--- config.mk ---
export PLATFORM = asap7
export DESIGN_NAME = serial_adder16_flat
export DESIGN_NICKNAME = d
export VERILOG_FILES = /design/src/rtl/serial_adder16_if.sv /design/src/rtl/serial_adder16.sv /design/src/flat_wrapper.sv
export SDC_FILE = /design/constraint.sdc
export NUM_CORES = 1
export LEC_CHECK = 0
export ABC_AREA = 1
export BUFFER_PORTS_ARGS = -buffer_cell BUFx2_ASAP7_75t_R
export CAP_MARGIN = 20
export CORE_MARGIN = 1
export CORE_UTILIZATION = 50
export CORNER = BC
export CTS_BUF_LIST = BUFx16f_ASAP7_75t_R
export CTS_CLUSTER_SIZE = 14
export DETAILED_ROUTE_END_ITERATION = 10
export GPL_TIMING_DRIVEN = 0
export MAX_ROUTING_LAYER = M5
export PLACE_DENSITY = 0.72
export SYNTH_ARGS = -nofsm -noshare
export SYNTH_HDL_FRONTEND = slang
export SYNTH_SLANG_ARGS = --single-unit
--- constraint.sdc ---
# times in ps, capacitances in fF
create_clock -name clk -period 183 [get_ports clk]
set_input_delay 9.15 -clock clk [delete_from_list [all_inputs] [get_ports clk]]
set_output_delay 9.15 -clock clk [all_outputs]
set_load 5 [all_outputs]
--- src/rtl/serial_adder16_if.sv ---
// Operand/result handshake bundle for serial_adder16.
//   in_valid/in_ready   : operand channel (a, b, cin)
//   out_valid/out_ready : result channel (sum, cout, overflow)
// master = producer of operands / consumer of results, slave = the adder.
interface serial_adder16_if #(
  parameter int WIDTH = 16
);
  logic             in_valid;
  logic             in_ready;
  logic [WIDTH-1:0] a;
  logic [WIDTH-1:0] b;
  logic             cin;
  logic             out_valid;
  logic             out_ready;
  logic [WIDTH-1:0] sum;
  logic             cout;
  logic             overflow;

  modport master (
    output in_valid, a, b, cin, out_ready,
    input  in_ready, out_valid, sum, cout, overflow
  );

  modport slave (
    input  in_valid, a, b, cin, out_ready,
    output in_ready, out_valid, sum, cout, overflow
  );
endinterface

--- src/rtl/serial_adder16.sv ---
// Bit-serial two's-complement adder, one bit per clock, LSB first.
// Each bit slice is a full adder made of two half-adder stages plus an OR
// of their carries; a carry flop links successive slices.
// Ports:
//   clk    : rising-edge clock
//   rst_n  : asynchronous active-low reset
//   bus    : serial_adder16_if.slave (operand and result valid/ready channels)
// Result latency is WIDTH cycles from the operand handshake; one result per
// WIDTH+2 cycles at best.
//
// state | meaning
// IDLE  | waiting for operands, in_ready high
// RUN   | adding one bit per cycle, cnt = bit index in progress
// DONE  | result presented, out_valid high until out_ready
module serial_adder16 #(
  parameter int WIDTH = 16
) (
  input logic              clk,
  input logic              rst_n,
  serial_adder16_if.slave  bus
);

  localparam int CNT_W = $clog2(WIDTH);
  localparam logic [CNT_W-1:0] CNT_LAST = CNT_W'(WIDTH - 1);

  typedef enum logic [1:0] {
    IDLE,
    RUN,
    DONE
  } state_t;

  state_t           state;
  logic [CNT_W-1:0] cnt;
  logic [WIDTH-1:0] a_sr;
  logic [WIDTH-1:0] b_sr;
  // Only the upper WIDTH-1 result bits need storing; the final bit goes
  // straight from the full adder into the output register.
  logic [WIDTH-2:0] sum_sr;
  logic             carry;

  logic [WIDTH-1:0] sum_r;
  logic             cout_r;
  logic             overflow_r;
  logic             out_valid_r;

  logic ha1_s, ha1_c, ha2_s, ha2_c, carry_nxt;
  logic [WIDTH-1:0] sum_nxt;

  // full adder = half adder (a, b) followed by half adder (partial, carry)
  assign ha1_s     = a_sr[0] ^ b_sr[0];
  assign ha1_c     = a_sr[0] & b_sr[0];
  assign ha2_s     = ha1_s ^ carry;
  assign ha2_c     = ha1_s & carry;
  assign carry_nxt = ha1_c | ha2_c;
  assign sum_nxt   = {ha2_s, sum_sr};

  always_ff @(posedge clk or negedge rst_n) begin
    if (!rst_n) begin
      state       <= IDLE;
      cnt         <= '0;
      a_sr        <= '0;
      b_sr        <= '0;
      sum_sr      <= '0;
      carry       <= 1'b0;
      sum_r       <= '0;
      cout_r      <= 1'b0;
      overflow_r  <= 1'b0;
      out_valid_r <= 1'b0;
    end else begin
      case (state)
        IDLE: begin
          if (bus.in_valid) begin
            a_sr  <= bus.a;
            b_sr  <= bus.b;
            carry <= bus.cin;
            cnt   <= '0;
            state <= RUN;
          end
        end
        RUN: begin
          carry  <= carry_nxt;
          sum_sr <= sum_nxt[WIDTH-1:1];
          a_sr   <= a_sr >> 1;
          b_sr   <= b_sr >> 1;
          if (cnt == CNT_LAST) begin
            // carry still holds the carry into the MSB on this cycle
            sum_r       <= sum_nxt;
            cout_r      <= carry_nxt;
            overflow_r  <= carry ^ carry_nxt;
            out_valid_r <= 1'b1;
            state       <= DONE;
          end else begin
            cnt <= cnt + CNT_W'(1);
          end
        end
        DONE: begin
          if (bus.out_ready) begin
            out_valid_r <= 1'b0;
            state       <= IDLE;
          end
        end
        default: state <= IDLE;
      endcase
    end
  end

  assign bus.in_ready  = (state == IDLE) & rst_n;
  assign bus.out_valid = out_valid_r;
  assign bus.sum       = sum_r;
  assign bus.cout      = cout_r;
  assign bus.overflow  = overflow_r;

endmodule

--- src/flat_wrapper.sv ---
// flat-port wrapper written by rule: the top's interface ports become plain ports
module serial_adder16_flat 
#(
  parameter int WIDTH = 16
)
  (clk, rst_n, bus_in_valid, bus_a, bus_b, bus_cin, bus_out_ready, bus_in_ready, bus_out_valid, bus_sum, bus_cout, bus_overflow);
  serial_adder16_if #(.WIDTH(WIDTH)) bus_i ();
  input logic clk;
  input logic rst_n;
  input wire logic [$bits(bus_i.in_valid)-1:0] bus_in_valid;
  input wire logic [$bits(bus_i.a)-1:0] bus_a;
  input wire logic [$bits(bus_i.b)-1:0] bus_b;
  input wire logic [$bits(bus_i.cin)-1:0] bus_cin;
  input wire logic [$bits(bus_i.out_ready)-1:0] bus_out_ready;
  output wire logic [$bits(bus_i.in_ready)-1:0] bus_in_ready;
  output wire logic [$bits(bus_i.out_valid)-1:0] bus_out_valid;
  output wire logic [$bits(bus_i.sum)-1:0] bus_sum;
  output wire logic [$bits(bus_i.cout)-1:0] bus_cout;
  output wire logic [$bits(bus_i.overflow)-1:0] bus_overflow;
  assign bus_i.in_valid = bus_in_valid;
  assign bus_i.a = bus_a;
  assign bus_i.b = bus_b;
  assign bus_i.cin = bus_cin;
  assign bus_i.out_ready = bus_out_ready;
  assign bus_in_ready = bus_i.in_ready;
  assign bus_out_valid = bus_i.out_valid;
  assign bus_sum = bus_i.sum;
  assign bus_cout = bus_i.cout;
  assign bus_overflow = bus_i.overflow;
  serial_adder16 #(.WIDTH(WIDTH)) u_core (.clk(clk), .rst_n(rst_n), .bus(bus_i));
endmodule
--- asap7_excerpts/config.mk ---
# From asap7/config.mk (excerpt)
# A value set with ?= is a default, which the design's own settings replace.
export DONT_USE_CELLS          = *x1p*_ASAP7* *xp*_ASAP7*
export DONT_USE_CELLS          += SDF* ICG*
export IO_PLACER_H             ?= M4
export IO_PLACER_V             ?= M5
export MIN_ROUTING_LAYER       ?= M2
export MIN_CLK_ROUTING_LAYER   ?= M4
export MAX_ROUTING_LAYER       ?= M7
--- asap7_excerpts/tech.lef ---
# From asap7/lef/asap7_tech_1x_201209.lef (excerpt)
LAYER M2
  TYPE ROUTING ;
  DIRECTION HORIZONTAL ;
  WIDTH 0.018 ;
  PITCH 0.045 0.036 ;
END M2
LAYER M3
  TYPE ROUTING ;
  DIRECTION VERTICAL ;
  PITCH 0.036 ;
  WIDTH 0.018 ;
END M3
LAYER M4
  TYPE ROUTING ;
  DIRECTION HORIZONTAL ;
  PITCH 0.048 ;
  WIDTH 0.024 ;
END M4
LAYER M5
  TYPE ROUTING ;
  DIRECTION VERTICAL ;
  PITCH 0.048 ;
  WIDTH 0.024 ;
END M5
LAYER M6
  TYPE ROUTING ;
  DIRECTION HORIZONTAL ;
  PITCH 0.064 ;
  WIDTH 0.032 ;
END M6
LAYER M7
  TYPE ROUTING ;
  DIRECTION VERTICAL ;
  PITCH 0.064 ;
  WIDTH 0.032 ;
  TYPE ROUTING ;
  DIRECTION VERTICAL ;
END M7
# From asap7/lef/asap7sc7p5t_28_R_1x_220121a.lef (excerpt)
SITE asap7sc7p5t
  CLASS CORE ;
  SIZE 0.054 BY 0.270 ;
END asap7sc7p5t
--- asap7_excerpts/setRC.tcl ---
# From asap7/setRC.tcl (excerpt)
# kohm/um and fF/um, for estimates until the routed wires are extracted.
set_layer_rc -layer M2 -resistance 4.62311E-02 -capacitance 1.84542E-01
set_layer_rc -layer M3 -resistance 3.63251E-02 -capacitance 1.53955E-01
set_layer_rc -layer M4 -resistance 2.03083E-02 -capacitance 1.89434E-01
set_layer_rc -layer M5 -resistance 1.93005E-02 -capacitance 1.71593E-01
set_layer_rc -layer M6 -resistance 1.18619E-02 -capacitance 1.76146E-01
set_layer_rc -layer M7 -resistance 1.25311E-02 -capacitance 1.47030E-01
set_wire_rc -signal -resistance 3.23151E-02 -capacitance 1.73323E-01
set_wire_rc -clock -resistance 5.13971E-02 -capacitance 1.44549E-01
--- asap7_excerpts/cells.lib ---
/* An excerpt, not the whole library; the values are those that the flow read. It holds, for a
   selection of cell families, the type with the most total area after synthesis of the first run.
   It also covers part of the worst setup path after synthesis of the first run. Delay tables are
   given for some arcs of that path, cut to the rows and columns near its slews and loads. The other
   tables are samples, cut to their first index points. All files have the units and conditions of
   the first. Everything else is left out. */
/* asap7/lib/NLDM/asap7sc7p5t_AO_RVT_FF_nldm_211120.lib.gz */
library (asap7sc7p5t_AO_RVT_FF_nldm_211120) {
  delay_model : table_lookup;
  capacitive_load_unit (1,ff);
  leakage_power_unit : "1pW";
  time_unit : "1ps";
  voltage_unit : "1V";
  nom_temperature : 0;
  nom_voltage : 0.77;
  operating_conditions (PVT_0P77V_0C) {
    process : 1;
    temperature : 0;
    voltage : 0.77;
  }
  cell (AOI21x1_ASAP7_75t_R) {
    area : 0.11664;
    leakage_power () {
      value : 80.7926;
    }
    pin (Y) {
      direction : output;
      function : "(!A1 * !B) + (!A2 * !B)";
    }
    pin (A1) {
      direction : input;
      capacitance : 1.23979;
    }
    pin (A2) {
      direction : input;
      capacitance : 1.08977;
    }
    pin (B) {
      direction : input;
      capacitance : 1.24162;
    }
  }
}
/* asap7/lib/NLDM/asap7sc7p5t_INVBUF_RVT_FF_nldm_220122.lib.gz */
library (asap7sc7p5t_INVBUF_RVT_FF_nldm_211120) {
  lu_table_template (delay_template_7x7_x1) {
    variable_1 : input_net_transition;
    variable_2 : total_output_net_capacitance;
  }
  cell (BUFx6f_ASAP7_75t_R) {
    area : 0.1458;
    pin (Y) {
      direction : output;
      function : "A";
      timing () {
        related_pin : "A";
        timing_sense : positive_unate;
        timing_type : combinational;
        cell_fall (delay_template_7x7_x1) {
          index_1 ("10, 20");
          index_2 ("5.76, 11.52, 23.04");
          values ( \
            "14.9841, 17.745, 22.5971", \
            "18.0847, 20.795, 25.6444" \
          );
        }
      }
    }
    pin (A) {
      direction : input;
      capacitance : 1.33316;
    }
  }
}
/* asap7/lib/NLDM/asap7sc7p5t_OA_RVT_FF_nldm_211120.lib.gz */
library (asap7sc7p5t_OA_RVT_FF_nldm_211120) {
  lu_table_template (delay_template_7x7_x1) {
    variable_1 : input_net_transition;
    variable_2 : total_output_net_capacitance;
  }
  power_lut_template (power_template_7x7_x1) {
    variable_1 : input_transition_time;
    variable_2 : total_output_net_capacitance;
  }
  cell (OAI21x1_ASAP7_75t_R) {
    area : 0.11664;
    leakage_power () {
      value : 91.5746;
    }
    pin (Y) {
      direction : output;
      function : "(!A1 * !A2) + (!B)";
      timing () {
        related_pin : "A2";
        timing_sense : negative_unate;
        timing_type : combinational;
        cell_rise (delay_template_7x7_x1) {
          index_1 ("10, 20, 40");
          index_2 ("0.72, 1.44");
          values ( \
            "8.79694, 10.7015", \
            "10.6223, 12.7978", \
            "13.2696, 15.9262" \
          );
        }
      }
      internal_power () {
        related_pin : "B";
        when : "(!A1 * A2)";
        rise_power (power_template_7x7_x1) {
          index_1 ("5, 10, 20");
          index_2 ("0.72, 1.44, 2.88");
          values ( \
            "0.448331, 0.457, 0.469057", \
            "0.437945, 0.443176, 0.454229", \
            "0.438069, 0.442039, 0.446175" \
          );
        }
      }
    }
    pin (A1) {
      direction : input;
      capacitance : 1.23921;
    }
    pin (A2) {
      direction : input;
      capacitance : 1.07892;
    }
    pin (B) {
      direction : input;
      capacitance : 1.37889;
    }
  }
}
/* asap7/lib/NLDM/asap7sc7p5t_SIMPLE_RVT_FF_nldm_211120.lib.gz */
library (asap7sc7p5t_SIMPLE_RVT_FF_nldm_250407) {
  lu_table_template (delay_template_7x7) {
    variable_1 : input_net_transition;
    variable_2 : total_output_net_capacitance;
  }
  cell (AND2x2_ASAP7_75t_R) {
    area : 0.08748;
    cell_leakage_power : 91.3895;
    leakage_power () {
      value : 91.3895;
    }
    pin (Y) {
      direction : output;
      function : "(A * B)";
    }
    pin (A) {
      direction : input;
      capacitance : 0.565527;
    }
    pin (B) {
      direction : input;
      capacitance : 0.577011;
    }
  }
  cell (NAND2x1_ASAP7_75t_R) {
    area : 0.08748;
    cell_leakage_power : 73.0228;
    leakage_power () {
      value : 73.0228;
    }
    pin (Y) {
      direction : output;
      function : "(!A) + (!B)";
    }
    pin (A) {
      direction : input;
      capacitance : 1.07898;
    }
    pin (B) {
      direction : input;
      capacitance : 1.08055;
    }
  }
  cell (NOR2x2_ASAP7_75t_R) {
    area : 0.1458;
    pin (Y) {
      direction : output;
      function : "(!A * !B)";
      timing () {
        related_pin : "B";
        timing_sense : negative_unate;
        timing_type : combinational;
        cell_fall (delay_template_7x7) {
          index_1 ("10, 20");
          index_2 ("5.76, 11.52, 23.04");
          values ( \
            "12.7118, 19.545, 33.0224", \
            "15.7468, 22.679, 36.2024" \
          );
        }
      }
    }
    pin (A) {
      direction : input;
      capacitance : 2.10831;
    }
    pin (B) {
      direction : input;
      capacitance : 2.22658;
    }
  }
}
/* asap7/lib/NLDM/asap7sc7p5t_SEQ_RVT_FF_nldm_220123.lib */
library (asap7sc7p5t_SEQ_RVT_FF_nldm_220123) {
  lu_table_template (delay_template_7x7) {
    variable_1 : input_net_transition;
    variable_2 : total_output_net_capacitance;
  }
  power_lut_template (passive_power_template_7x1) {
    variable_1 : input_transition_time;
  }
  cell (DFFASRHQNx1_ASAP7_75t_R) {
    area : 0.37908;
    leakage_power () {
      value : 190.671;
    }
    pin (QN) {
      direction : output;
      function : "IQN";
      timing () {
        related_pin : "CLK";
        timing_sense : non_unate;
        timing_type : rising_edge;
        cell_fall (delay_template_7x7) {
          index_1 ("5, 10");
          index_2 ("2.88, 5.76");
          values ( \
            "46.7566, 56.3899", \
            "48.2945, 57.9249" \
          );
        }
      }
    }
    pin (CLK) {
      direction : input;
      capacitance : 0.503152;
      internal_power () {
        when : "(!D * !RESETN * !SETN * !QN)";
        rise_power (passive_power_template_7x1) {
          index_1 ("5, 10, 20");
          values ( \
            "0.3345, 0.32966, 0.324972" \
          );
        }
      }
    }
    pin (D) {
      direction : input;
      capacitance : 0.623429;
    }
    pin (RESETN) {
      direction : input;
      capacitance : 0.802909;
    }
    pin (SETN) {
      direction : input;
      capacitance : 1.16446;
    }
    ff (IQN,IQNN) {
      clear : "!SETN";
      clocked_on : "CLK";
      next_state : "!D";
      preset : "!RESETN";
    }
  }
}
Word level (Yosys, flattened, before mapping) --
Cells that the tools add are included.
Storage, ports and cells: register bits 73, bits in latches 0, memory bits (writable) 0, bits in read-only memories 0, bits of input ports 37, output and inout port bits 20, word-level logic and storage cells 49, memories kept 0
Operators by class: $add $sub $neg 1, multipliers 0, divide/modulo/power cells 0, $lt $le $gt $ge 0, equality and inequality tests 7, shifts and indexed selects 0, multiplexer cells 16, bitwise logic cells 7, reductions and logical operators 8
Operator list (count):
- case mux 16 bit (2 select lines) | 2
- 2-to-1 mux 16 bit | 2
- AND reduction 3 bit | 3
- 2-to-1 mux 4 bit | 2
- case mux 4 bit (2 select lines) | 1
- 2-to-1 mux 2 bit | 3
- != test 2 bit, second input constant | 3
- case mux 2 bit (3 select lines) | 1
- adder 4 x 1 -> 4 bit, second input constant | 1
- == test 4 bit, second input constant | 1
- case mux 1 bit (2 select lines) | 2
- AND reduction 2 bit | 2
- nonzero test 2 bit | 2
- AND 1 bit | 3
- 2-to-1 mux 1 bit | 3
- XOR 1 bit | 3
- == test 2 x 1 -> 1 bit, second input constant | 1
- == test 2 bit, second input constant | 1
- logical NOT 2 bit | 1
- != test 2 x 1 -> 1 bit, second input constant | 1
- OR 1 bit | 1

Longest topological paths before layout --
Gate-level depths: netlist of the first run.
depth after elaboration 4, gate-level depth with buffers 7, mapped depth without buffers 6

Least setup slack after synthesis of the first run --
Ideal clock, no wire load.
kind reg-to-reg, start point register u_core.state[1], end point register u_core.sum_r[10] (netlist: u_core.bus.sum[10]), arrival time 148.5 ps, required time 167.7 ps, path slack 19.3 ps, stages on the path, launching flop included 8, clock period less this slack 163.7 ps, cell sequence DFFASRHQNx1 INVx2 NOR2x2 INVx2 NOR2x1 BUFx6f BUFx6f OAI21x1
On the way: word-level cells in the longest chain between the ends 2
Ends and longest elaborated chain:
- from (decl) | line serial_adder16.sv:32 | state_t state;
- from (signal assigned) | line serial_adder16.sv:59 | state <= IDLE;
- from (signal assigned) | line serial_adder16.sv:77 | state <= RUN;
- from (signal assigned) | line serial_adder16.sv:91 | state <= DONE;
- == test 2 x 1 -> 1 bit | line serial_adder16.sv:70 | case (state)
- AND reduction 2 bit (no line)
- to (signal assigned) | line serial_adder16.sv:87 | sum_r <= sum_nxt;
- to (decl) | line serial_adder16.sv:41 | logic [WIDTH-1:0] sum_r;
No other way between the ends. A chain may end at the register's enable or synchronous reset.

Final worst setup path of the first run --
start point register u_core.state[0], end point register u_core.sum_r[4] (netlist: u_core.bus.sum[4])
The elaborated chain is that of the path after synthesis.

Use of the excerpt's cells after synthesis of the first run --
Cells by type:
- DFFASRHQNx1 | count 73, area 27.673 um^2
- OAI21x1 | count 54, area 6.299 um^2
- NAND2x1 | count 60, area 5.249 um^2
- AOI21x1 | count 31, area 3.616 um^2
- AND2x2 | count 29, area 2.537 um^2
- BUFx6f | count 4, area 0.583 um^2
- NOR2x2 | count 1, area 0.146 um^2
- types not in the excerpt (16) | count 114, area 8.136 um^2
- all cells | count 366, area 54.238 um^2

Worst setup path after synthesis of the first run, arc by arc --
Ideal clock, no wire load.
Launch: kind reg-to-reg, clock arrival at the launching flip-flop 0.0 ps
Arcs:
- DFFASRHQNx1 | pins CLK -> QN, edge in and out rise -> fall, slew at the input 0.0 ps, load capacitance 4.11 fF, cell delay 49.3 ps
- INVx2 | pins A -> Y, edge in and out fall -> rise, slew at the input 32.7 ps, load capacitance 2.85 fF, cell delay 13.5 ps
- NOR2x2 | pins B -> Y, edge in and out rise -> fall, slew at the input 16.3 ps, load capacitance 5.96 fF, cell delay 14.9 ps
- INVx2 | pins A -> Y, edge in and out fall -> rise, slew at the input 25.9 ps, load capacitance 2.16 fF, cell delay 10.7 ps
- NOR2x1 | pins A -> Y, edge in and out rise -> fall, slew at the input 12.8 ps, load capacitance 2.02 fF, cell delay 12.5 ps
- BUFx6f | pins A -> Y, edge in and out fall -> fall, slew at the input 15.4 ps, load capacitance 12.57 fF, cell delay 19.8 ps
- BUFx6f | pins A -> Y, edge in and out fall -> fall, slew at the input 14.2 ps, load capacitance 10.79 fF, cell delay 18.7 ps
- OAI21x1 | pins A2 -> Y, edge in and out fall -> rise, slew at the input 12.7 ps, load capacitance 0.62 fF, cell delay 9.0 ps
At the end point: arrival time 148.5 ps, required time 167.7 ps, path slack 19.3 ps

==> impl_metrics.env, run 1 <==
export IMPL_clock_tree_buffer_depth=2
export IMPL_worst_clock_skew_ps=2.45
export IMPL_routed_wire_per_std_cell_um=1.43
export IMPL_post_route_drc_count=0
export IMPL_io_buffers=56
export IMPL_drtIter0Drc=82
export IMPL_dp_cells=570
export IMPL_crit_arrival_ps=195
export IMPL_finalWeightedCongestion=0.540
export IMPL_max_vdd_ir_drop_v=0.0206
export IMPL_post_route_cell_area_um2=72.4
export IMPL_yosysTopAreaCellShare_pct=51.0
export IMPL_instances_no_fill=656
export IMPL_ys_top_cells_by_area="DFFASRHQNx1_ASAP7_75t_R 51%, OAI21x1_ASAP7_75t_R 12%, NAND2x1_ASAP7_75t_R 9.7%, AOI21x1_ASAP7_75t_R 6.7%, AND2x2_ASAP7_75t_R 4.7%"
export IMPL_post_route_period_util_pct=95.5
export IMPL_grt_max_degree=75
export IMPL_n_antenna_cell=0
export IMPL_grt_overflow_total=0
export IMPL_critical_path_endpoint_type="flop"
export IMPL_via_count_of_the_first_global_routing_pass=3746
export IMPL_timing_fmax_mhz=5720
export IMPL_routed_via_density=5.66
export IMPL_setup_viol_count_final=0
export IMPL_critical_path_slowest_cell="DFFASRHQNx1_ASAP7_75t_R"
export IMPL_routed_via_count=3716
export IMPL_path_clk_slew_ps=9
export IMPL_path_cells="NOR2x2, INVx2, NOR2x1, BUFx6f, BUFx12f, OAI21x1"
export IMPL_final_max_slew_viol_count=0
export IMPL_floorplan_initialDensity_pct=51.0
export IMPL_dieWidth_um=12.4
export IMPL_io_pin_count=57
export IMPL_switchingPower_uw=1380
export IMPL_yosys_warnings=1
export IMPL_grt_usage_pct=10.5
export IMPL_path_class="flop to flop"
export IMPL_status="completed"
export IMPL_synth_sequential_area_ratio_pct=51.0
export IMPL_post_synth_num_cell_types=23
export IMPL_wl_um=936
export IMPL_min_path_type="input pin to flop"
export IMPL_die_area_um2=154
export IMPL_netlist_instances=366
export IMPL_area_delta_synth_final_pct=33.5
export IMPL_design_core_area_um2=106
export IMPL_rows=38
export IMPL_leakage_uw=0.0353
export IMPL_layout_filler_cells=565
export IMPL_antenna_left=0
export IMPL_tritoncts_clock_tree="built"
export IMPL_worst_path_max_fanout=10
export IMPL_number_of_sinks_handled_by_clock_tree_synthesis=73
export IMPL_drt_pass1_iterations=2
export IMPL_clk_latency_ps=37
export IMPL_detailedPlacementHpwl_um=654
export IMPL_layout_drive_gt1_share_pct=34.1
export IMPL_cp_launch_type="flop"
export IMPL_synthesis_area_um2=54.2
export IMPL_hold_slack_ps=0.720
export IMPL_fin_nets=613
export IMPL_cp_data_required_time_ps=204
export IMPL_power_share_clock_pct=21.3
export IMPL_share_comb_of_total_power_pct=44.9
export IMPL_cap_viol_max_count=0
export IMPL_yosys_register_bits=73
export IMPL_worst_slew_pin_transition_ps=131
export IMPL_p_per_area_nw_per_um2=47200
export IMPL_intPower_uw=2040
export IMPL_fin_crit_period_ps=175
export IMPL_hold_viol_final=0
export IMPL_place_area_um2=63.7
export IMPL_clockRootBuffer="BUFx16f_ASAP7_75t_R"
export IMPL_cts_inserted_buffers=9
export IMPL_htree_levels=3
export IMPL_crit_path_max_incr_delay_ps=58
export IMPL_grt_pass1_wl_um=1640
export IMPL_power_sequential_fraction_pct=33.8
export IMPL_relSlewSlack_pct=58.9
export IMPL_die_y_um=12.4
export IMPL_synthesis_area_per_instance_um2=0.148
export IMPL_p_sw_share_pct=40.3
export IMPL_yosys_area_top_type="DFFASRHQNx1_ASAP7_75t_R"
-- logic make-up after synthesis --
| group | Yosys count | share of synthesized area, % |
|---|---|---|
| AO/OA/AOI/OAI | 105 | 21.7 |
| XOR/XNOR | 1 | 0.296 |
| adder cells (fa/ha/maj) | 1 | 0.376 |
| buffers and inverters | 71 | 8.01 |
| flip-flops | 73 | 51.0 |
| other | 1 | 0.0806 |
| AND/OR/NAND/NOR | 114 | 18.5 |
-- cell type report --
cell class | instances | area [um^2] | area share, %
well taps | 76 | 2.22 | 3.06
clock buffers | 9 | 2.89 | 3.99
tie cells | 73 | 3.19 | 4.41
inverters | 51 | 2.29 | 3.16
clock inverters | 7 | 0.452 | 0.624
repair buffers | 126 | 9.46 | 13.1
flip-flops and latches | 73 | 27.7 | 38.2
plain buffers | 20 | 2.07 | 2.86
multi-input cells | 221 | 22.2 | 30.6
-- cells in the final DEF, fill, tap and decap left out --
| cell type | instances |
|---|---|
| AND2x2_ASAP7_75t_R | 29 |
| AND3x1_ASAP7_75t_R | 1 |
| AO21x1_ASAP7_75t_R | 16 |
| AO21x2_ASAP7_75t_R | 2 |
| AO22x1_ASAP7_75t_R | 2 |
| AOI21x1_ASAP7_75t_R | 31 |
| BUFx12f_ASAP7_75t_R | 1 |
| BUFx16f_ASAP7_75t_R | 10 |
| BUFx2_ASAP7_75t_R | 131 |
| BUFx3_ASAP7_75t_R | 8 |
| BUFx4f_ASAP7_75t_R | 1 |
| BUFx6f_ASAP7_75t_R | 4 |
| DFFASRHQNx1_ASAP7_75t_R | 73 |
| FAx1_ASAP7_75t_R | 1 |
| INVx1_ASAP7_75t_R | 49 |
| INVx2_ASAP7_75t_R | 4 |
| INVx3_ASAP7_75t_R | 5 |
| NAND2x1_ASAP7_75t_R | 60 |
| NOR2x1_ASAP7_75t_R | 22 |
| NOR2x2_ASAP7_75t_R | 1 |
| OAI21x1_ASAP7_75t_R | 54 |
| OR2x2_ASAP7_75t_R | 1 |
| TIEHIx1_ASAP7_75t_R | 73 |
| XOR2x2_ASAP7_75t_R | 1 |
-- timing repair --
item / 4_1_cts / 5_1_grt
resized for setup: 0 / 1
hold buffers: 66 / 1
hold endpoints to repair: 35 / 9
setup buffers: 0 / 2
endpoints found under the setup margin: 0 / 36
-- critical path, delay by kind of cell, from the launching register on --
| kind | cells | cell delay, ps |
|---|---|---|
| compound gates | 1 | 9 |
| buf+inv | 3 | 49 |
| flops | 1 | 58 |
| simple gates | 2 | 37 |
-- metal layers --
metal	global-route usage (%)	vias to the layer above	wire, um
M7	-	-	0
M6	-	0	0
M5	2.75	0	30
M4	2.03	32	68
M3	16.8	150	471
M2	17.9	2054	366
M1	-	1480	-
-- synth_stat cells --
cell type	number
FAx1_ASAP7_75t_R	1
NOR2x2_ASAP7_75t_R	1
NOR2x1_ASAP7_75t_R	22
OAI21x1_ASAP7_75t_R	54
DFFASRHQNx1_ASAP7_75t_R	73
INVx3_ASAP7_75t_R	1
AO22x1_ASAP7_75t_R	2
XOR2x2_ASAP7_75t_R	1
AO21x1_ASAP7_75t_R	16
BUFx4f_ASAP7_75t_R	1
AND2x2_ASAP7_75t_R	29
AND3x1_ASAP7_75t_R	1
NAND2x1_ASAP7_75t_R	60
AOI21x1_ASAP7_75t_R	31
BUFx12f_ASAP7_75t_R	1
AO21x2_ASAP7_75t_R	2
BUFx6f_ASAP7_75t_R	4
INVx1_ASAP7_75t_R	48
BUFx3_ASAP7_75t_R	5
OR2x2_ASAP7_75t_R	1
INVx2_ASAP7_75t_R	2
BUFx2_ASAP7_75t_R	9
TIEHIx1_ASAP7_75t_R	1
-- metrics by stage --
stage | setup WS (ps) | total power [uW] | util (%) | TNS, ps
after global routing | -0.519 | 3540 | 68.1 | -0.600
after CTS | 4.99 | 3430 | 67.5 | 0
after global placement | 7.38 | 2640 | 59.9 | 0
after floorplan | 19.3 | 2430 | - | 0
final | 8.28 | 3420 | 68.1 | 0
after detailed placement | 6.10 | 2660 | 59.9 | 0
-- final timing paths --
kind	from	end	slack, ps	cells after the start
worst max-delay path	u_core.state[0]	u_core.bus.sum[4]	8	6
worst min-delay path	bus_a[0]	u_core.a_sr[0]	0.7	4
worst max register to register	u_core.state[0]	u_core.bus.sum[4]	8	6
worst min register to register	u_core.bus.sum[11]	u_core.bus.sum[11]	38	1
max in group asynchronous	rst_n	u_core.b_sr[2]	109	3
min in group asynchronous	rst_n	u_core.bus.sum[8]	4	2
-- state kept, by name, summed over array words and instances (netlist names) --
name                  flops
u_core.bus.overflow       1
u_core.state              2
u_core.b_sr              16
u_core.bus.sum           16
u_core.sum_sr            15
u_core.cnt                4
u_core.bus.cout           1
u_core.carry              1
u_core.bus.out_valid      1
u_core.a_sr              16
-- power by group through the flow --
stage	clock, uW	sequential, uW	combinational [uW]
4_1_cts	737	1160	1530
3_5_place_dp	0	1170	1500
5_1_grt	754	1170	1610
3_3_place_gp	0	1160	1480
2_1_floorplan	0	1150	1290
6_report	730	1160	1530
Power figures use the tool's default switching activity.
==> run 2: changes to the inputs <==
--- a/config.mk
+++ b/config.mk
@@ -16,7 +16,7 @@
 export DETAILED_ROUTE_END_ITERATION = 10
 export GPL_TIMING_DRIVEN = 0
 export MAX_ROUTING_LAYER = M5
-export PLACE_DENSITY = 0.72
+export PLACE_DENSITY = 0.69
 export SYNTH_ARGS = -nofsm -noshare
 export SYNTH_HDL_FRONTEND = slang
 export SYNTH_SLANG_ARGS = --single-unit
==> run 2 against run 1 <==
Maximum frequency decreased by 0.32%. Die area stayed put. Setup slack lost 0.56 ps. Total power decreased by 0.38%. Register-to-register slack about the same. Critical path depth is 1 lower. Hold slack better by 0.19 ps. Critical path type unchanged. Critical endpoint is now u_core.a_sr[10]. Largest power group unchanged.
==> impl_metrics.env, run 2 (synthesis gave the netlist of run 1 again) <==
export IMPL_status="completed"
export IMPL_io_pin_count=57
export IMPL_routed_via_count=3760
export IMPL_fin_crit_period_ps=175
export IMPL_timing_fmax_mhz=5710
export IMPL_grt_pass1_wl_um=1680
export IMPL_hold_slack_ps=0.913
export IMPL_postCtsResizedCells=0
export IMPL_io_buffers=56
export IMPL_final_max_slew_viol_count=0
export IMPL_grt_max_degree=75
export IMPL_die_area_um2=154
export IMPL_drt_pass1_iterations=3
export IMPL_layout_commonest_cell="BUFx2_ASAP7_75t_R"
export IMPL_design_core_area_um2=106
export IMPL_tritoncts_clock_tree="built"
export IMPL_path_cells="NOR2x2, BUFx4f, BUFx2, OAI21x1, AOI21x1"
export IMPL_switchingPower_uw=1370
export IMPL_routed_wire_per_std_cell_um=1.44
export IMPL_wl_um=947
export IMPL_final_setup_tns_ps=0
export IMPL_leakage_uw=0.0352
export IMPL_dieWidth_um=12.4
export IMPL_dp_cells=570
export IMPL_power_sequential_fraction_pct=33.9
export IMPL_routed_via_density=5.73
export IMPL_p_sw_share_pct=40.3
export IMPL_instances_no_fill=656
export IMPL_antenna_left=0
export IMPL_htree_levels=3
export IMPL_area_delta_synth_final_pct=33.4
export IMPL_number_of_sinks_handled_by_clock_tree_synthesis=73
export IMPL_p_per_area_nw_per_um2=47100
export IMPL_crit_arrival_ps=197
export IMPL_clock_tree_buffer_depth=2
export IMPL_share_comb_of_total_power_pct=45.0
export IMPL_cts_inserted_buffers=9
export IMPL_critical_path_slowest_cell="DFFASRHQNx1_ASAP7_75t_R"
export IMPL_critical_path_endpoint_type="flop"
export IMPL_worst_slew_pin_transition_ps=122
export IMPL_intPower_uw=2040
export IMPL_power_uw=3410
export IMPL_setup_repair_after_global_routing_missed_its_margin="no"
export IMPL_finalWeightedCongestion=0.551
export IMPL_detailedPlacementHpwl_um=645
export IMPL_floorplan_initialDensity_pct=51.0
export IMPL_post_route_period_util_pct=95.8
export IMPL_min_path_type="input pin to flop"
export IMPL_power_share_clock_pct=21.0
export IMPL_worst_clock_skew_ps=2.92
export IMPL_cp_data_required_time_ps=205
export IMPL_path_class="flop to flop"
export IMPL_clockRootBuffer="BUFx16f_ASAP7_75t_R"
export IMPL_max_vdd_ir_drop_v=0.0174
export IMPL_relSlewSlack_pct=62.0
export IMPL_clk_latency_ps=36
export IMPL_die_y_um=12.4
export IMPL_setup_viol_count_final=0
export IMPL_post_route_drc_count=0
export IMPL_via_count_of_the_first_global_routing_pass=3877
export IMPL_crit_path_max_incr_delay_ps=57
export IMPL_path_clk_slew_ps=8
export IMPL_layout_drive_gt1_share_pct=34.0
export IMPL_fin_nets=613
export IMPL_cp_launch_type="flop"
export IMPL_drtIter0Drc=113
export IMPL_layout_common_cells="132 x BUFx2_ASAP7_75t_R, 73 x DFFASRHQNx1_ASAP7_75t_R, 73 x TIEHIx1_ASAP7_75t_R"
export IMPL_hold_viol_final=0
export IMPL_n_antenna_cell=0
export IMPL_layout_filler_cells=608
export IMPL_grt_overflow_total=0
export IMPL_cap_viol_max_count=0
export IMPL_worst_path_max_fanout=10
export IMPL_rows=38
export IMPL_grt_usage_pct=10.8
-- run 2: path summary, 6_finish.rpt --
kind	slack (ps)	startpoint	cells past startpoint	to
min in group asynchronous	1	rst_n	2	u_core.bus.sum[9]
max in group asynchronous	111	rst_n	3	u_core.a_sr[3]
max	8	u_core.state[0]	5	u_core.a_sr[10]
max reg2reg	8	u_core.state[0]	5	u_core.a_sr[10]
min reg2reg	38	u_core.bus.sum[0]	1	u_core.bus.sum[0]
min	0.9	bus_a[0]	4	u_core.a_sr[0]
-- run 2: through the flow --
step	area [um^2]	util (%)	setup WS [ps]
detailed placement	63.7	59.9	3.94
global placement	63.7	59.9	6.27
finish	72.3	68.0	7.73
CTS	71.8	67.5	3.75
floorplan	57.4	-	19.3
global route	72.3	68.0	2.29
-- run 2: timing repair --
item / 4_1_cts / 5_1_grt
hold buffers: 66 / 1
endpoints found under the setup margin: 0 / 22
setup buffers: 0 / 2
endpoints found under the hold margin: 35 / 17
-- run 2: per-layer routing --
metal	global-route usage [%]	up-vias	wire length, um
M7	-	-	0
M6	-	0	0
M5	3.24	0	38
M4	2.13	42	59
M3	17.2	145	479
M2	18.1	2093	370
M1	-	1480	-
-- run 2: critical path, delay by kind of cell, from the launching register on --
family                 cells  cell delay, ps
flip-flops                 1              57
buffers and inverters      2              55
AO/OA/AOI/OAI              2              22
AND/OR/NAND/NOR            1              21
-- run 2: layout make-up --
| cell class | instances | area, um^2 | share of cell area, % |
|---|---|---|---|
| clock buffer | 9 | 2.89 | 3.99 |
| clock inverter | 7 | 0.379 | 0.524 |
| inverter | 51 | 2.29 | 3.16 |
| tap | 76 | 2.22 | 3.06 |
| timing repair buffer | 126 | 9.46 | 13.1 |
| sequential | 73 | 27.7 | 38.3 |
| tie | 73 | 3.19 | 4.41 |
| buffer | 20 | 2.06 | 2.84 |
| multi-input combinational | 221 | 22.2 | 30.7 |
-- run 2: power groups by stage --
stage                     combinational (uW)  sequential (uW)  clock, uW
after floorplan                         1290             1150          0
after global placement                  1480             1160          0
after detailed placement                1500             1170          0
after CTS                               1530             1160        721
after global routing                    1620             1170        741
final                                   1530             1160        717
==> run 3: changes to the inputs <==
--- a/config.mk
+++ b/config.mk
@@ -9,14 +9,14 @@
 export BUFFER_PORTS_ARGS = -buffer_cell BUFx2_ASAP7_75t_R
 export CAP_MARGIN = 20
 export CORE_MARGIN = 1
-export CORE_UTILIZATION = 50
+export CORE_UTILIZATION = 58
 export CORNER = BC
 export CTS_BUF_LIST = BUFx16f_ASAP7_75t_R
 export CTS_CLUSTER_SIZE = 14
 export DETAILED_ROUTE_END_ITERATION = 10
 export GPL_TIMING_DRIVEN = 0
 export MAX_ROUTING_LAYER = M5
-export PLACE_DENSITY = 0.69
+export PLACE_DENSITY = 0.82
 export SYNTH_ARGS = -nofsm -noshare
 export SYNTH_HDL_FRONTEND = slang
 export SYNTH_SLANG_ARGS = --single-unit
==> run 3 against run 2 <==
Non-clock buffer count is 4 higher. Clock skew rose by 1.3 ps. Sequential cell count unchanged. Final cell count decreased by 0.30%. Critical path type unchanged. Critical endpoint is now u_core.a_sr[9]. Largest power group unchanged. Clock power is 4.9% higher.
==> impl_metrics.env, run 3 (synthesis gave the netlist of run 1 again) <==
export IMPL_status="completed"
export IMPL_cts_inserted_buffers=9
export IMPL_grtUsagem3_pct=20.3
export IMPL_tritoncts_clock_tree="built"
export IMPL_cap_viol_max_count=0
export IMPL_routed_via_density=5.80
export IMPL_max_vdd_ir_drop_v=0.0147
export IMPL_ff_latch_area_um2=27.7
export IMPL_fin_nets=617
export IMPL_drtIter0Drc=81
export IMPL_worst_slew_pin_transition_ps=54.9
export IMPL_path_cells="INVx2, AO21x1, BUFx3, BUFx2, AND2x2, AOI21x1"
export IMPL_layout_commonest_cell="BUFx2_ASAP7_75t_R"
export IMPL_drt_pass1_iterations=2
export IMPL_number_of_sinks_handled_by_clock_tree_synthesis=73
export IMPL_layout_common_cells="133 x BUFx2_ASAP7_75t_R, 73 x DFFASRHQNx1_ASAP7_75t_R, 73 x TIEHIx1_ASAP7_75t_R"
export IMPL_final_max_slew_viol_count=0
export IMPL_grt_max_degree=75
export IMPL_relSlewSlack_pct=82.8
export IMPL_clockRootBuffer="BUFx16f_ASAP7_75t_R"
export IMPL_via_count_of_the_first_global_routing_pass=3789
export IMPL_fin_crit_period_ps=181
export IMPL_area_delta_synth_final_pct=34.8
export IMPL_hold_viol_final=0
export IMPL_dieWidth_um=11.7
export IMPL_n_antenna_cell=0
export IMPL_setup_viol_count_final=0
export IMPL_timing_fmax_mhz=5520
export IMPL_grt_overflow_total=0
export IMPL_rr_worst_depth=6
export IMPL_layout_filler_cells=405
export IMPL_detailedPlacementHpwl_um=664
export IMPL_hold_path_depth=4
export IMPL_antenna_left=0
export IMPL_cp_data_required_time_ps=205
export IMPL_routed_wire_per_std_cell_um=1.52
export IMPL_path_delay_family="buffers and inverters"
export IMPL_pre_cts_ws_ps=4.56
export IMPL_multi_input_comb_area_um2=22.2
export IMPL_groute_layer_m2_usage_pct=20.6
export IMPL_path_clk_slew_ps=9
export IMPL_clock_tree_buffer_depth=2
export IMPL_cp_launch_type="flop"
export IMPL_timing_critical_path_buf_inv=3
export IMPL_worst_clock_skew_ps=4.18
export IMPL_io_pin_count=57
export IMPL_crit_arrival_ps=203
export IMPL_io_buffers=56
export IMPL_rows=35
export IMPL_leakage_uw=0.0359
export IMPL_min_path_type="input pin to flop"
export IMPL_gr_max_usage_layer="M2"
export IMPL_grt_usage_pct=12.4
export IMPL_path_class="flop to flop"
export IMPL_gr_usage_m4_pct=2.72
export IMPL_finalWeightedCongestion=0.549
export IMPL_power_uw=3470
export IMPL_p_per_area_nw_per_um2=47400
export IMPL_routed_via_count=3794
export IMPL_critical_path_endpoint_type="flop"
export IMPL_htree_levels=3
export IMPL_final_critical_path_setup_slack_ps=1.91
export IMPL_wl_um=997
export IMPL_post_route_drc_count=0
export IMPL_critical_path_slowest_cell="DFFASRHQNx1_ASAP7_75t_R"
export IMPL_post_route_period_util_pct=99.0
export IMPL_hold_slack_ps=0.832
export IMPL_cell_count_along_the_critical_path=6
export IMPL_die_area_um2=136
export IMPL_clk_latency_ps=38
export IMPL_grt_pass1_wl_um=1700
export IMPL_crit_path_max_incr_delay_ps=53
export IMPL_layout_drive_gt1_share_pct=34.8
export IMPL_floorplan_initialDensity_pct=59.7
export IMPL_design_core_area_um2=90.8
export IMPL_worst_path_max_fanout=10
export IMPL_die_y_um=11.7
==> run 3: cell count changes in the layout (fill, tap and decap cells not counted), sizes merged <==
cell     before  now
INV          58   57
BUF         155  159
CKINVDC       0    1
==> run 3: stage by stage <==
step	area, um^2	utilization, %	cells	TNS, ps
2_1_floorplan	57.4	-	438	0
3_3_place_gp	63.5	69.9	564	0
3_5_place_dp	63.5	69.9	564	0
4_1_cts	71.9	79.1	645	0
5_1_grt	73.1	80.5	654	-18.2
6_report	73.1	80.5	654	0
==> run 3: cell type report <==
type                       count  area share, %
tie                           73           4.37
multi-input combinational    221           30.3
inverter                      51           3.13
tap                           70           2.79
timing repair buffer         130           13.7
buffer                        20           2.83
sequential                    73           37.9
clock inverter                 7           1.04
clock buffer                   9           3.95
==> run 3: worst paths after layout <==
kind	endpoint	startpoint	slack, ps
worst min-delay path	u_core.a_sr[0]	bus_a[0]	0.8
worst max-delay path	u_core.a_sr[9]	u_core.state[1]	2
worst max register to register	u_core.a_sr[9]	u_core.state[1]	2
worst min register to register	u_core.bus.overflow	u_core.bus.overflow	38
max in group asynchronous	u_core.a_sr[1]	rst_n	132
min in group asynchronous	u_core.sum_sr[14]	rst_n	7
==> run 3: worst reg2reg max path, stage delays in order, from the launching register on <==
cell,delay (ps)
DFFASRHQNx1_ASAP7_75t_R,53
INVx2_ASAP7_75t_R,14
AO21x1_ASAP7_75t_R,19
BUFx3_ASAP7_75t_R,20
BUFx2_ASAP7_75t_R,27
AND2x2_ASAP7_75t_R,22
AOI21x1_ASAP7_75t_R,10
==> run 3: timing repair <==
item	CTS	global route
gates resized for setup	0	1
hold buffers	65	4
setup buffers	0	3
setup endpoints to repair	0	46
hold endpoints to repair	35	10
==> run 3: metal layers <==
layer / wire length (um) / share of wire, %
M2: 360 / 36
M3: 533 / 53
M4: 75 / 7.5
M5: 29 / 2.9
M6: 0 / 0
M7: 0 / 0
==> run 3: power breakdown <==
| part | leakage [uW] | total, uW | switching, uW | internal (uW) |
|---|---|---|---|---|
| Combinational | 0.0242 | 1560 | 934 | 624 |
| Clock | 0.00332 | 752 | 286 | 466 |
| Sequential | 0.00839 | 1160 | 194 | 965 |
| Total | 0.0359 | 3470 | 1410 | 2050 |
